$ cat src/rtl/regfile_alu_seq.sv
// Sequencer + ALU stage for a dual-read register file: one micro-op per 4 cycles.
// Optional REGFILE_ALU_MUL_EN turns op 7 into an 8-cycle shift-add MUL (otherwise op 7 is a NOP).
module regfile_alu_seq #(
  parameter int unsigned WIDTH = 8,
  parameter int unsigned AW    = 2
) (
  input  logic             clk,
  input  logic             rst_n,
  input  logic             instr_valid,
  output logic             instr_ready,
  input  logic [2:0]       op,
  input  logic [AW-1:0]    rd,
  input  logic [AW-1:0]    ra,
  input  logic [AW-1:0]    rb,
  input  logic [WIDTH-1:0] imm,
  output logic [AW-1:0]    RAA,
  output logic [AW-1:0]    RBA,
  output logic             RAE,
  output logic             RBE,
  input  logic [WIDTH-1:0] portA,
  input  logic [WIDTH-1:0] portB,
  output logic [WIDTH-1:0] D,
  output logic [AW-1:0]    WA,
  output logic             WE,
  output logic [WIDTH-1:0] result,
  output logic             flag_z,
  output logic             flag_c,
  output logic             done
);

  localparam logic [2:0] StIdle  = 3'd0;
  localparam logic [2:0] StRead  = 3'd1;
  localparam logic [2:0] StExec  = 3'd2;
  localparam logic [2:0] StWrite = 3'd3;
  localparam logic [2:0] StMul   = 3'd4;

  localparam logic [2:0] OpAdd = 3'd0;
  localparam logic [2:0] OpSub = 3'd1;
  localparam logic [2:0] OpAnd = 3'd2;
  localparam logic [2:0] OpOr  = 3'd3;
  localparam logic [2:0] OpXor = 3'd4;
  localparam logic [2:0] OpMov = 3'd5;
  localparam logic [2:0] OpLdi = 3'd6;
  localparam logic [2:0] OpMul = 3'd7;

  logic [2:0]       state_q;
  logic [2:0]       op_q;
  logic [AW-1:0]    rd_q;
  logic [WIDTH-1:0] imm_q;
  logic [WIDTH-1:0] opa_q;
  logic [WIDTH-1:0] opb_q;
  logic             carry_q;

  logic [WIDTH-1:0] alu_res;
  logic             alu_c;

  always_comb begin
    alu_res = '0;
    alu_c   = 1'b0;
    case (op_q)
      OpAdd:   {alu_c, alu_res} = {1'b0, opa_q} + {1'b0, opb_q};
      // Bit WIDTH of the extended difference is the borrow (A < B).
      OpSub:   {alu_c, alu_res} = {1'b0, opa_q} - {1'b0, opb_q};
      OpAnd:   alu_res = opa_q & opb_q;
      OpOr:    alu_res = opa_q | opb_q;
      OpXor:   alu_res = opa_q ^ opb_q;
      OpMov:   alu_res = opa_q;
      OpLdi:   alu_res = imm_q;
      default: alu_res = '0;
    endcase
  end

`ifdef REGFILE_ALU_MUL_EN
  localparam int unsigned CntW = $clog2(WIDTH);

  logic [CntW-1:0]    mul_cnt_q;
  logic [2*WIDTH-1:0] mul_acc_q;
  logic [2*WIDTH-1:0] mul_acc_next;

  // One multiplier bit per cycle, LSB first.
  always_comb begin
    mul_acc_next = mul_acc_q;
    if (opb_q[mul_cnt_q]) begin
      mul_acc_next = mul_acc_q + ({{WIDTH{1'b0}}, opa_q} << mul_cnt_q);
    end
  end
`endif

  always_ff @(posedge clk) begin
    if (!rst_n) begin
      state_q     <= StIdle;
      op_q        <= '0;
      rd_q        <= '0;
      imm_q       <= '0;
      opa_q       <= '0;
      opb_q       <= '0;
      carry_q     <= 1'b0;
      instr_ready <= 1'b1;
      RAA         <= '0;
      RBA         <= '0;
      RAE         <= 1'b0;
      RBE         <= 1'b0;
      D           <= '0;
      WA          <= '0;
      WE          <= 1'b0;
      result      <= '0;
      flag_z      <= 1'b0;
      flag_c      <= 1'b0;
      done        <= 1'b0;
`ifdef REGFILE_ALU_MUL_EN
      mul_cnt_q   <= '0;
      mul_acc_q   <= '0;
`endif
    end else begin
      WE   <= 1'b0;
      done <= 1'b0;
      case (state_q)
        StIdle: begin
          if (instr_valid) begin
            op_q        <= op;
            rd_q        <= rd;
            imm_q       <= imm;
            RAA         <= ra;
            RBA         <= rb;
            RAE         <= (op != OpLdi);
            RBE         <= (op != OpLdi);
            instr_ready <= 1'b0;
            state_q     <= StRead;
          end
        end
        StRead: begin
          opa_q   <= portA;
          opb_q   <= portB;
          RAE     <= 1'b0;
          RBE     <= 1'b0;
          state_q <= StExec;
`ifdef REGFILE_ALU_MUL_EN
          if (op_q == OpMul) begin
            mul_cnt_q <= '0;
            mul_acc_q <= '0;
            state_q   <= StMul;
          end
`endif
        end
        StExec: begin
          D       <= alu_res;
          WA      <= rd_q;
          carry_q <= alu_c;
          // Op 7 only reaches EXEC as a NOP: keep the done pulse, suppress the write.
          WE      <= (op_q != OpMul);
          done    <= 1'b1;
          state_q <= StWrite;
        end
        StWrite: begin
          if (WE) begin
            result <= D;
            flag_z <= (D == '0);
            flag_c <= carry_q;
          end
          instr_ready <= 1'b1;
          state_q     <= StIdle;
        end
`ifdef REGFILE_ALU_MUL_EN
        StMul: begin
          mul_acc_q <= mul_acc_next;
          mul_cnt_q <= mul_cnt_q + 1'b1;
          if (mul_cnt_q == CntW'(WIDTH - 1)) begin
            D       <= mul_acc_next[WIDTH-1:0];
            WA      <= rd_q;
            carry_q <= |mul_acc_next[2*WIDTH-1:WIDTH];
            WE      <= 1'b1;
            done    <= 1'b1;
            state_q <= StWrite;
          end
        end
`endif
        default: state_q <= StIdle;
      endcase
    end
  end

endmodule
$ cat config.mk
export PLATFORM = asap7
export DESIGN_NAME = regfile_alu_seq
export DESIGN_NICKNAME = d
export VERILOG_FILES = /design/src/rtl/regfile_alu_seq.sv
export SDC_FILE = /design/constraint.sdc
export NUM_CORES = 1
export LEC_CHECK = 0
export BUFFER_PORTS_ARGS = -buffer_cell BUFx2_ASAP7_75t_R
export CORE_MARGIN = 2
export CORE_UTILIZATION = 24
export CORNER = BC
export CTS_BUF_LIST = BUFx8_ASAP7_75t_R BUFx16f_ASAP7_75t_R
export DETAILED_ROUTE_END_ITERATION = 10
export GPL_TIMING_DRIVEN = 0
export SYNTH_ARGS = -nofsm -noshare
export SYNTH_HDL_FRONTEND = slang
export SYNTH_SLANG_ARGS = --single-unit
export TNS_END_PERCENT = 30
$ cat constraint.sdc
# times in ps, capacitances in fF
create_clock -name clk -period 312 [get_ports clk]
set_clock_uncertainty 20 [all_clocks]
set_input_delay 93.6 -clock clk [delete_from_list [all_inputs] [get_ports clk]]
set_output_delay 93.6 -clock clk [all_outputs]
set_load 1 [all_outputs]
==> summary.md, run 1 <==
| Metric | Value |
|---|---|
| CP startpoint kind | `flip-flop` |
| Worst-margin pin slew | `between 60 and 70 ps` |
| Post-DP HPWL | `between 1000 and 1500 um` |
| P&R area growth vs syn | `18.9%` |
| Global route overflow | `0` |
| Maximum fanout along the worst path | `5` |
| DIE AREA | `roughly 350 um2` |
| Max rail drop VDD | `3.68 mV` |
| Clk sinks | `60` |
| Detailed-route via count | `around 4000` |
| Core area | `between 200 and 250 um2` |
| DIE WIDTH | `18.7 um` |
| Main synth FF type | `DFFHQNx1` |
| Maxcap violations | `0` |
| Most common cell after layout, fill and taps aside | `BUFx2` |
| Residual DRC | `0` |
| Crit-path leading delay family | `adder cells` |
| Depth of the CTS H-tree | `3` |
| Port bufs | `63` |
| Vias/cell | `between 6 and 7` |
| Placed Instances | `586` |
| Crit path time final | `292 ps` |
| RSZ-0062 raised after global routing | `false` |
| CTS tree | `built` |
| Final wirelength | `approximately 1300 um` |
| Wire length on M2 | `around 520 um` |
| Crit-path cells | `INVx1 -> FAx1 -> INVx1 -> FAx1 -> MAJx2 -> MAJx2 -> OA21x2 -> XNOR2x2 -> AO211x2 -> OA31x2` |
| Outcome | `completed` |
| Post-Syn Area | `roughly 52 um2` |
| Leakage power | `~40 nW` |
| Drt wl/cell | `2.16 um` |
| WL M4 | `approximately 150 um` |
| Syn nets | `~460` |
| FP Rows | `53` |
| # IOs | `65` |
| Clk root buf | `BUFx8` |
| Final worst path period share | `0.934` |
| Worst skew pair latency | `between 40 and 50 ps` |
| PwrDens | `roughly 14000 nW/um2` |
| First-pass GRT wire length | `1970 um` |
| Data required, critical path | `about 330 ps` |
| Most frequent cells in the layout | `BUFx2 (86), DFFHQNx1 (60), OA211x2 (56)` |
| Post-layout instance area | `~62 um2` |
| Crit path capture type | `flip-flop` |
| Gp weighted congestion | `between 0.5 and 0.6` |
| DRT iter0 DRCs | `65` |
| Number of global-route vias before repair | `roughly 3700` |
| Slew Viols, Final | `0` |
| Share of layout cells above drive strength 1 | `0.494` |
| Initial cell density of the core | `0.247` |
| Post-CTS setup buffers | `0` |
| Critical-path top delay cell | `DFFHQNx1` |
| Filler cells | `approximately 980` |
| Gr usage total | `0.0455` |
| Max stage delay on crit path | `53 ps` |
| Arr. time, crit path | `between 300 and 400 ps` |
| Endpoints failing hold | `0` |
| Final count of negative-setup-slack endpoints | `0` |
| Clk slew on worst S/H paths | `around 11 ps` |
| Register area share after synthesis | `0.338` |
| Diode count | `0` |
| Largest net degree at the start of global routing | `11` |
| Synth Warn # | `1` |
| Mapped Cells | `417` |
| Maximum clock path buffer count | `2` |
| Cell area after placement | `slightly below 60 um2` |
| Routed Antenna Nets | `0` |
| WS Path Type | `reg2reg` |
| Buf+Inv Stages, Crit Path | `2` |
| Synth Area per Inst | `roughly 0.12 um2` |
| Total Neg Setup Slack | `0 ps` |
| Die height | `around 19 um` |
| Fin util | `0.294` |
| Synth async-reset ratio | `0` |
| Max Freq | `approximately 3400 MHz` |
| Hold/Removal Path Class | `reg2reg` |
| Post-cts repair resize count | `0` |
| Hold Slack | `~25 ps` |
| CTS buffer count | `9` |
| TritonRoute pass-1 iters | `2` |
| Register bit total from synthesis | `60` |
| Final nets | `530` |
| Library cells used by synthesis | `39` |
| M3 wire length | `567 um` |
| Fin cells | `approximately 600` |
| CTS Hold Bufs | `0` |
| Slew HR | `0.805` |
final cells by class:
type / count / area (um2) / area share
Clock inverter: 6 / 0.365 / 0.00592
Multi-Input combinational cell: 266 / 29.0 / 0.471
Timing Repair Buffer: 63 / 4.59 / 0.0746
Sequential cell: 60 / 17.5 / 0.284
Buffer: 32 / 2.49 / 0.0405
Tap cell: 106 / 3.09 / 0.0502
Clock buffer: 10 / 1.75 / 0.0284
Inverter: 59 / 2.77 / 0.0450
power by group:
group | leakage [nW] | total (mW) | internal (mW) | switching, mW
Clock | 1.73 | 0.267 | 0.151 | 0.116
Combinational | 28.7 | 0.250 | 0.125 | 0.125
Sequential | 9.74 | 0.339 | 0.322 | 0.0172
cells in the mapped netlist, types with 2 or more instances:
library cell,number,area [um2]
NAND2x1,46,4.02
MAJx2,13,1.71
AND4x1,4,0.408
OR2x2,5,0.437
OA211x2,56,6.53
XNOR2x2,8,1.28
AND2x2,10,0.875
AND3x1,9,0.787
OAI21x1,8,0.933
AO32x1,3,0.350
DFFHQNx1,60,17.5
OA21x2,21,2.14
FAx1,3,0.612
AO21x1,32,2.80
OR3x1,13,1.14
INVx1,51,2.23
NAND3x1,2,0.321
NOR2x1,7,0.612
XOR2x2,5,0.802
BUFx2,23,1.68
OA22x2,3,0.437
BUFx3,8,0.700
OR4x1,3,0.306
AOI21x1,2,0.233
OA31x2,3,0.656
INVx4,2,0.175
INVx2,5,0.292
stage by stage:
step	worst slack, ps	power (mW)
after detailed placement	14.7	0.598
final	20.5	0.856
after global routing	13.4	0.882
after CTS	19.3	0.860
after global placement	14.3	0.597
after floorplan	29.0	0.553
sequential cells by signal, summed over array words and instances, names as in the netlist, 3 cells and up:
register / count
D: 8
imm_q: 8
opa_q: 8
opb_q: 8
result: 8
op_q: 3
worst reg2reg max path: cells and delay by family (launching register included):
kind            cells  stage delay [ps]
buf+inv             2               40
flops               1               53
fa+ha+maj           4               94
compound gates      3               57
xor+xnor            1               21
cell families after synthesis:
logic type,count (synthesis),share of synthesized area
AO/OA/AOI/OAI,136,0.298
XOR/XNOR,13,0.0402
adder cells (fa/ha/maj),16,0.0448
buffers and inverters,91,0.102
flip-flops,60,0.338
AND/OR/NAND/NOR,101,0.177
worst paths after layout:
| kind | from | end | slack, ps | depth (start not counted) |
|---|---|---|---|---|
| worst min register to register | D[0]$_SDFFE_PN0P_ | D[0]$_SDFFE_PN0P_ | 25 | 1 |
| worst min-delay path | D[0]$_SDFFE_PN0P_ | D[0]$_SDFFE_PN0P_ | 25 | 1 |
| worst max-delay path | opa_q[1]$_SDFFE_PN0P_ | D[7]$_SDFFE_PN0P_ | 20 | 10 |
| worst max register to register | opa_q[1]$_SDFFE_PN0P_ | D[7]$_SDFFE_PN0P_ | 20 | 10 |
metal layers:
layer / vias to the layer above / share of wire / GRT usage
M7: - / 0 / 0
M6: 0 / 0 / 0
M5: 0 / 0.051 / 0.0189
M4: 50 / 0.11 / 0.0272
M3: 229 / 0.44 / 0.0802
M2: 2138 / 0.40 / 0.0983
M1: 1577 / - / -
Note: power is estimated with default switching activity, not from simulation.
==> run 2, diff against run 1 <==
RECOVER_POWER = 50   (was unset)
==> run 2 against run 1 <==
Net effect: clock-buffer cell count unchanged; hold slack hardly changed; critical path depth unchanged; largest cell class unchanged; setup slack about the same; via count about the same; register-to-register slack about the same; wire length unchanged; sequential share of layout area is essentially flat; die area stayed put; utilization about the same; global-route usage did not move; combinational power about the same.
==> summary.md, run 2 (synthesis gave the netlist of run 1 again) <==
| Metric | Value |
|---|---|
| Outcome | `completed` |
| Post-CTS setup buffers | `0 (unchanged)` |
| Fin cells | `602 (unchanged)` |
| Residual DRC | `0 (unchanged)` |
| WS Path Type | `reg2reg` |
| Diode count | `0 (unchanged)` |
| PwrDens | `13900 nW/um2 (about the same)` |
| DIE AREA | `349 um2 (unchanged)` |
| Critical R2R Capture | `D[7]$_SDFFE_PN0P_` |
| Gr usage total | `0.0455 (unchanged)` |
| Core area | `209 um2 (unchanged)` |
| Largest net degree at the start of global routing | `11 (unchanged)` |
| Worst skew pair latency | `41 ps (about the same)` |
| Gp weighted congestion | `0.546 (unchanged)` |
| Post-cts repair resize count | `0 (unchanged)` |
| Setup slack, reg-to-reg | `21 ps (about the same)` |
| Hold path depth | `1 (unchanged)` |
| DRT iter0 DRCs | `70 (+7.7%)` |
| Max rail drop VDD | `3.68 mV (about the same)` |
| Placed Instances | `586 (unchanged)` |
| Hold wc startpoint | `D[0]$_SDFFE_PN0P_` |
| Hold/Removal Path Class | `reg2reg` |
| CTS tree | `built` |
| CTS Hold Bufs | `0 (unchanged)` |
| # IOs | `65 (unchanged)` |
| Clk slew on worst S/H paths | `11 ps (about the same)` |
| Arr. time, crit path | `305 ps (about the same)` |
| Leakage power | `40.1 nW (-0.13%)` |
| Worst Hold Endpoint | `D[0]$_SDFFE_PN0P_` |
| Final worst path period share | `0.934 (about the same)` |
| CTS buffer count | `9 (unchanged)` |
| Vias/cell | `6.64 (about the same)` |
| Register Area | `17.5 um2 (unchanged)` |
| P&R area growth vs syn | `18.9% (about the same)` |
| Clk root buf | `BUFx8` |
| Worst r2r src | `opa_q[1]$_SDFFE_PN0P_` |
| Maximum fanout along the worst path | `5 (unchanged)` |
| Share of layout cells above drive strength 1 | `0.492 (-0.00202)` |
| First-pass GRT wire length | `1970 um (unchanged)` |
| Max stage delay on crit path | `53 ps (about the same)` |
| Critical-path top delay cell | `DFFHQNx1` |
| Crit path capture type | `flip-flop` |
| Setup WS pre-CTS | `14.7 ps (unchanged)` |
| CP startpoint kind | `flip-flop` |
| Port bufs | `63 (unchanged)` |
| Post-DP HPWL | `1050 um (unchanged)` |
| Total Neg Setup Slack | `0 ps (unchanged)` |
| Maximum clock path buffer count | `2 (unchanged)` |
| Max Freq | `3430 MHz (about the same)` |
| Slew HR | `0.806 (about the same)` |
| Hold Slack | `24.6 ps (-0.00220 ps)` |
| DIE WIDTH | `18.7 um (unchanged)` |
| Filler cells | `982 (unchanged)` |
| Most frequent cells in the layout | `BUFx2 (87), DFFHQNx1 (60), OA211x2 (56)` |
| Clk sinks | `60 (unchanged)` |
| Maxcap violations | `0 (unchanged)` |
| Detailed-route via count | `3996 (+0.050%)` |
| Area of the multi-input gates | `29.0 um2 (unchanged)` |
| Global route overflow | `0 (unchanged)` |
| Initial cell density of the core | `0.247 (unchanged)` |
| Depth of the CTS H-tree | `3 (unchanged)` |
| Crit path time final | `291 ps (-0.0151 ps)` |
| Die height | `18.7 um (unchanged)` |
| Number of global-route vias before repair | `3663 (unchanged)` |
| Most common cell after layout, fill and taps aside | `BUFx2` |
| TritonRoute pass-1 iters | `2 (unchanged)` |
| Worst-margin pin slew | `62.2 ps (-0.0544 ps)` |
| Final wirelength | `1300 um (unchanged)` |
| Endpoints failing hold | `0 (unchanged)` |
| FP Rows | `53 (unchanged)` |
| RSZ-0062 raised after global routing | `false` |
| FF-to-FF path depth | `10 (unchanged)` |
| Data required, critical path | `325 ps (about the same)` |
| Routed Antenna Nets | `0 (unchanged)` |
| Fin worst setup slack | `20.5 ps (+0.0151 ps)` |
| Crit-path cells | `INVx1 -> FAx1 -> INVx1 -> FAx1 -> MAJx2 -> MAJx2 -> OA21x2 -> XNOR2x2 -> AO211x2 -> OA31x2` |
| Slew Viols, Final | `0 (unchanged)` |
| Final count of negative-setup-slack endpoints | `0 (unchanged)` |
| Final nets | `530 (unchanged)` |
| Drt wl/cell | `2.16 um (unchanged)` |
## run 2: where the power goes
part	switching [mW]	total (mW)	internal, mW
clock network	0.116	0.267	0.151
logic	0.125	0.250	0.125
registers	0.0172	0.339	0.322
total	0.258	0.856	0.598
## run 2: area by class of cell
cell class                 count  area share
timing repair buffer          63      0.0746
inverter                      59      0.0448
clock buffer                  10      0.0284
buffer                        32      0.0403
clock inverter                 6     0.00592
sequential                    60       0.284
tap                          106      0.0502
multi-input combinational    266       0.472
## run 2: per-stage QoR
stage,power [mW],area (um2),util
2_1_floorplan,0.553,51.8,-
3_3_place_gp,0.597,59.5,0.284
3_5_place_dp,0.598,59.5,0.284
4_1_cts,0.860,61.6,0.294
5_1_grt,0.881,61.6,0.294
6_report,0.856,61.6,0.294
## run 2: worst max path at each step
stage,start,endpoint,depth (start not counted)
2_1_floorplan,opa_q[1]$_SDFFE_PN0P_,D[7]$_SDFFE_PN0P_,10
3_3_place_gp,opa_q[1]$_SDFFE_PN0P_,D[7]$_SDFFE_PN0P_,10
3_5_place_dp,opa_q[1]$_SDFFE_PN0P_,D[7]$_SDFFE_PN0P_,10
4_1_cts,opa_q[1]$_SDFFE_PN0P_,D[7]$_SDFFE_PN0P_,10
5_1_grt,opa_q[1]$_SDFFE_PN0P_,D[7]$_SDFFE_PN0P_,10
6_report,opa_q[1]$_SDFFE_PN0P_,D[7]$_SDFFE_PN0P_,10
## run 2: per-layer routing
metal / global-route usage / vias up / routed length [um]
M7: 0 / - / 0
M6: 0 / 0 / 0
M5: 0.0189 / 0 / 66
M4: 0.0272 / 50 / 151
M3: 0.0802 / 231 / 567
M2: 0.0983 / 2138 / 516
M1: - / 1577 / -
## run 2: worst max-delay path, delay by kind of cell (launching register included)
family / cells / cell delay, ps
AOI/OAI and AO/OA: 3 / 56
buffers and inverters: 2 / 39
DFF: 1 / 53
xor gates and xnor gates: 1 / 21
adders and majority gates: 4 / 93
==> run 3, diff against run 2 <==
ABC_AREA = 1   (was unset)
GPL_TIMING_DRIVEN = 1   (was 0)
==> run 3 against run 2 <==
Net effect: first-iteration DRC count grew 120%; via count decreased by 0.88%; area after synthesis is 4.2% higher; clock-buffer cell count increased by 1; combinational power grew 33%; design area increased by 1.7%; flip-flop and latch count is the same.
==> summary.md, run 3 <==
| Metric | Value |
|---|---|
| CTS buffer count | `9 (unchanged)` |
| Initial cell density of the core | `0.248 (+0.00109)` |
| Buf+Inv Stages, Crit Path | `3 (+1)` |
| Final worst path period share | `0.846 (-0.0884)` |
| Critical R2R Capture | `D[7]$_SDFFE_PN0P_` |
| Largest cells by area after synthesis | `DFFHQNx1 (32%), OA21x2 (17%), NAND2x1 (7.3%)` |
| Synth Area per Inst | `0.119 um2 (-4.5%)` |
| Sequential share of power | `0.368 (-0.028)` |
| Main synth FF type | `DFFHQNx1` |
| Most common cell after layout, fill and taps aside | `OA21x2` |
| Register bit total from synthesis | `60 (unchanged)` |
| TritonRoute pass-1 iters | `2 (unchanged)` |
| Mapped Cells | `455 (+9.1%)` |
| PwrDens | `15800 nW/um2 (+14%)` |
| Clock share of power | `0.297 (-0.015)` |
| Data required, critical path | `324 ps (about the same)` |
| Combinational power share | `0.336 (+0.044)` |
| Post-CTS setup buffers | `0 (unchanged)` |
| Post-cts repair resize count | `0 (unchanged)` |
| Worst-margin pin slew | `124 ps (+62.2 ps)` |
| Cell mode on critical path | `AOI21x1` |
| Vias/cell | `6.34 (-4.5%)` |
| DIE AREA | `361 um2 (+3.3%)` |
| Synth top cells by count | `OA21x2 (88), INVx1 (75), DFFHQNx1 (60), NAND2x1 (45), AOI21x1 (32)` |
| Residual DRC | `0 (unchanged)` |
| Routed Antenna Nets | `0 (unchanged)` |
| Power Internal | `653 uW (+9.2%)` |
| Fin cells | `625 (+3.8%)` |
| FF-to-FF path depth | `11 (+1)` |
| Largest net degree at the start of global routing | `32 (+21)` |
| P&R area growth vs syn | `16.0%` |
| Maxcap violations | `0 (unchanged)` |
| RSZ-0062 raised after global routing | `false` |
| Max stage delay on crit path | `56 ps (+4 ps)` |
| CP startpoint kind | `flip-flop` |
| Gp weighted congestion | `0.589 (+7.9%)` |
| Crit path capture type | `flip-flop` |
| Library cells used by synthesis | `33 (-15%)` |
| Number of global-route vias before repair | `3730 (+1.8%)` |
| Global route overflow | `0 (unchanged)` |
| Clk root buf | `BUFx8` |
| Core area | `217 um2 (+3.8%)` |
| # IOs | `65 (unchanged)` |
| Most frequent cells in the layout | `OA21x2 (88), INVx1 (77), BUFx2 (65)` |
| Sw Ratio | `0.341 (+0.0392)` |
| Total Neg Setup Slack | `0 ps (unchanged)` |
| Maximum clock path buffer count | `2 (unchanged)` |
| Crit-path leading delay family | `buffers and inverters` |
| Most common cell in the synthesized netlist | `OA21x2` |
| WS Path Type | `reg2reg` |
| Clk slew on worst S/H paths | `11 ps (about the same)` |
| Share of layout cells above drive strength 1 | `0.389 (-0.103)` |
| Synth Warn # | `1 (unchanged)` |
| Worst Hold Endpoint | `flag_c$_SDFFE_PN0P_` |
| DRT iter0 DRCs | `151 (+120%)` |
| Post-Syn Area | `54.0 um2 (+4.2%)` |
| Gr usage total | `0.0437 (-0.00176)` |
| Port bufs | `64 (+1.6%)` |
| Critical-path top delay cell | `DFFHQNx1` |
| Post-DP HPWL | `1040 um (-0.41%)` |
| CTS Hold Bufs | `0 (unchanged)` |
| Setup slack, reg-to-reg | `48 ps (+28 ps)` |
| Crit-path cells | `INVx1 -> FAx1 -> INVx1 -> FAx1 -> INVx1 -> AOI21x1 -> OAI21x1 -> AOI21x1 -> XOR2x2 -> AOI21x1 -> AOI21x1` |
| Slew HR | `0.611 (-0.194)` |
| Final nets | `551 (+4.0%)` |
| Arr. time, crit path | `276 ps (-29 ps)` |
| Final wirelength | `1270 um (-2.7%)` |
| Worst r2r src | `opa_q[1]$_SDFFE_PN0P_` |
| Max Freq | `3790 MHz (+10%)` |
| Depth of the CTS H-tree | `3 (unchanged)` |
| Outcome | `completed` |
| Slew Viols, Final | `0 (unchanged)` |
| Detailed-route via count | `3961 (-0.88%)` |
| Worst skew pair latency | `41 ps (about the same)` |
| Diode count | `0 (unchanged)` |
| CTS tree | `built` |
| FP Rows | `54 (+1.9%)` |
| Synth async-reset ratio | `0 (unchanged)` |
| Die height | `19.0 um (+1.6%)` |
| Hold/Removal Path Class | `reg2reg` |
| Final count of negative-setup-slack endpoints | `0 (unchanged)` |
| Max rail drop VDD | `4.28 mV (+16%)` |
| Post-synth top area cell | `DFFHQNx1` |
| Crit path time final | `264 ps (-27.6 ps)` |
| DIE WIDTH | `19.0 um (+1.6%)` |
| Endpoints failing hold | `0 (unchanged)` |
| Hold path depth | `1 (unchanged)` |
| Drt wl/cell | `2.03 um (-6.3%)` |
| Placed Instances | `609 (+3.9%)` |
| Hold wc startpoint | `carry_q$_SDFFE_PN0P_` |
| Register area share after synthesis | `0.324 (-0.0137)` |
| First-pass GRT wire length | `1990 um (+0.96%)` |
| Leakage power | `38.7 nW (-3.4%)` |
| Clk sinks | `60 (unchanged)` |
| Maximum fanout along the worst path | `6 (+1)` |
| Yosys top cell area share | `0.324 (-0.0137)` |
| Syn nets | `494 (+8.3%)` |
| Sw Pwr | `338 uW (+31%)` |
[run 3: changes by cell type in the layout (fill, tap and decap cells not counted), sizes merged, moves of 8 or more]
cell,previous run,this run
MAJ,13,0
INV,65,86
AOI21,2,32
OA21,21,88
OR3,13,3
OAI21,8,16
OA211,56,3
NOR2,7,31
BUF,105,78
[run 3: final cells by class]
cell class	instances	area (um2)
sequential	60	17.5
clock inverter	5	0.292
tap	108	3.15
fill	1021	155
inverter	81	3.70
clock buffer	11	2.07
multi-input combinational	293	31.0
timing repair buffer	67	4.91
[run 3: logic make-up (layout without fill, tap and decap cells)]
| logic type | after synthesis | in the layout | share of synthesized area |
|---|---|---|---|
| flip-flops | 60 | 60 | 0.324 |
| AND/OR/NAND/NOR | 103 | 103 | 0.180 |
| adder cells (fa/ha/maj) | 3 | 3 | 0.0113 |
| buffers and inverters | 102 | 164 | 0.101 |
| AO/OA/AOI/OAI | 177 | 177 | 0.354 |
| XOR/XNOR | 10 | 10 | 0.0300 |
[run 3: worst max path at each step]
stage	end	from	depth (start not counted)	slack (ps)
CTS	D[7]$_SDFFE_PN0P_	opa_q[1]$_SDFFE_PN0P_	11	48
finish	D[7]$_SDFFE_PN0P_	opa_q[1]$_SDFFE_PN0P_	11	48
global placement	D[7]$_SDFFE_PN0P_	opa_q[1]$_SDFFE_PN0P_	11	48
detailed placement	D[7]$_SDFFE_PN0P_	opa_q[1]$_SDFFE_PN0P_	11	45
floorplan	D[7]$_SDFFE_PN0P_	opa_q[1]$_SDFFE_PN0P_	11	57
global route	D[7]$_SDFFE_PN0P_	opa_q[1]$_SDFFE_PN0P_	11	39
[run 3: layer usage]
| metal | global-route usage | vias up | share of wire | routed length, um |
|---|---|---|---|---|
| M3 | 0.0768 | 205 | 0.44 | 555 |
| M6 | 0 | 0 | 0 | 0 |
| M1 | - | 1587 | - | - |
| M5 | 0.0185 | 0 | 0.055 | 70 |
| M7 | 0 | - | 0 | 0 |
| M2 | 0.0972 | 2117 | 0.41 | 513 |
| M4 | 0.0234 | 52 | 0.10 | 126 |
[run 3: power by group through the flow]
stage               registers, mW  logic, mW  clock network [mW]
detailed placement          0.373      0.333                   0
finish                      0.364      0.332               0.294
global route                0.366      0.350               0.309
global placement            0.372      0.331                   0
CTS                         0.365      0.334               0.298
floorplan                   0.363      0.297                   0
[run 3: metrics by stage]
stage / util / total power [mW] / hold slack [ps] / instance area [um2] / worst slack (ps)
finish: 0.288 / 0.990 / 13.5 / 62.6 / 48.1
global placement: 0.278 / 0.703 / 15.8 / 60.3 / 48.0
global route: 0.288 / 1.03 / 15.6 / 62.6 / 38.6
CTS: 0.289 / 0.997 / 14.4 / 62.7 / 47.7
floorplan: - / 0.659 / 14.3 / 54.0 / 56.8
detailed placement: 0.278 / 0.706 / 16.6 / 60.3 / 45.0
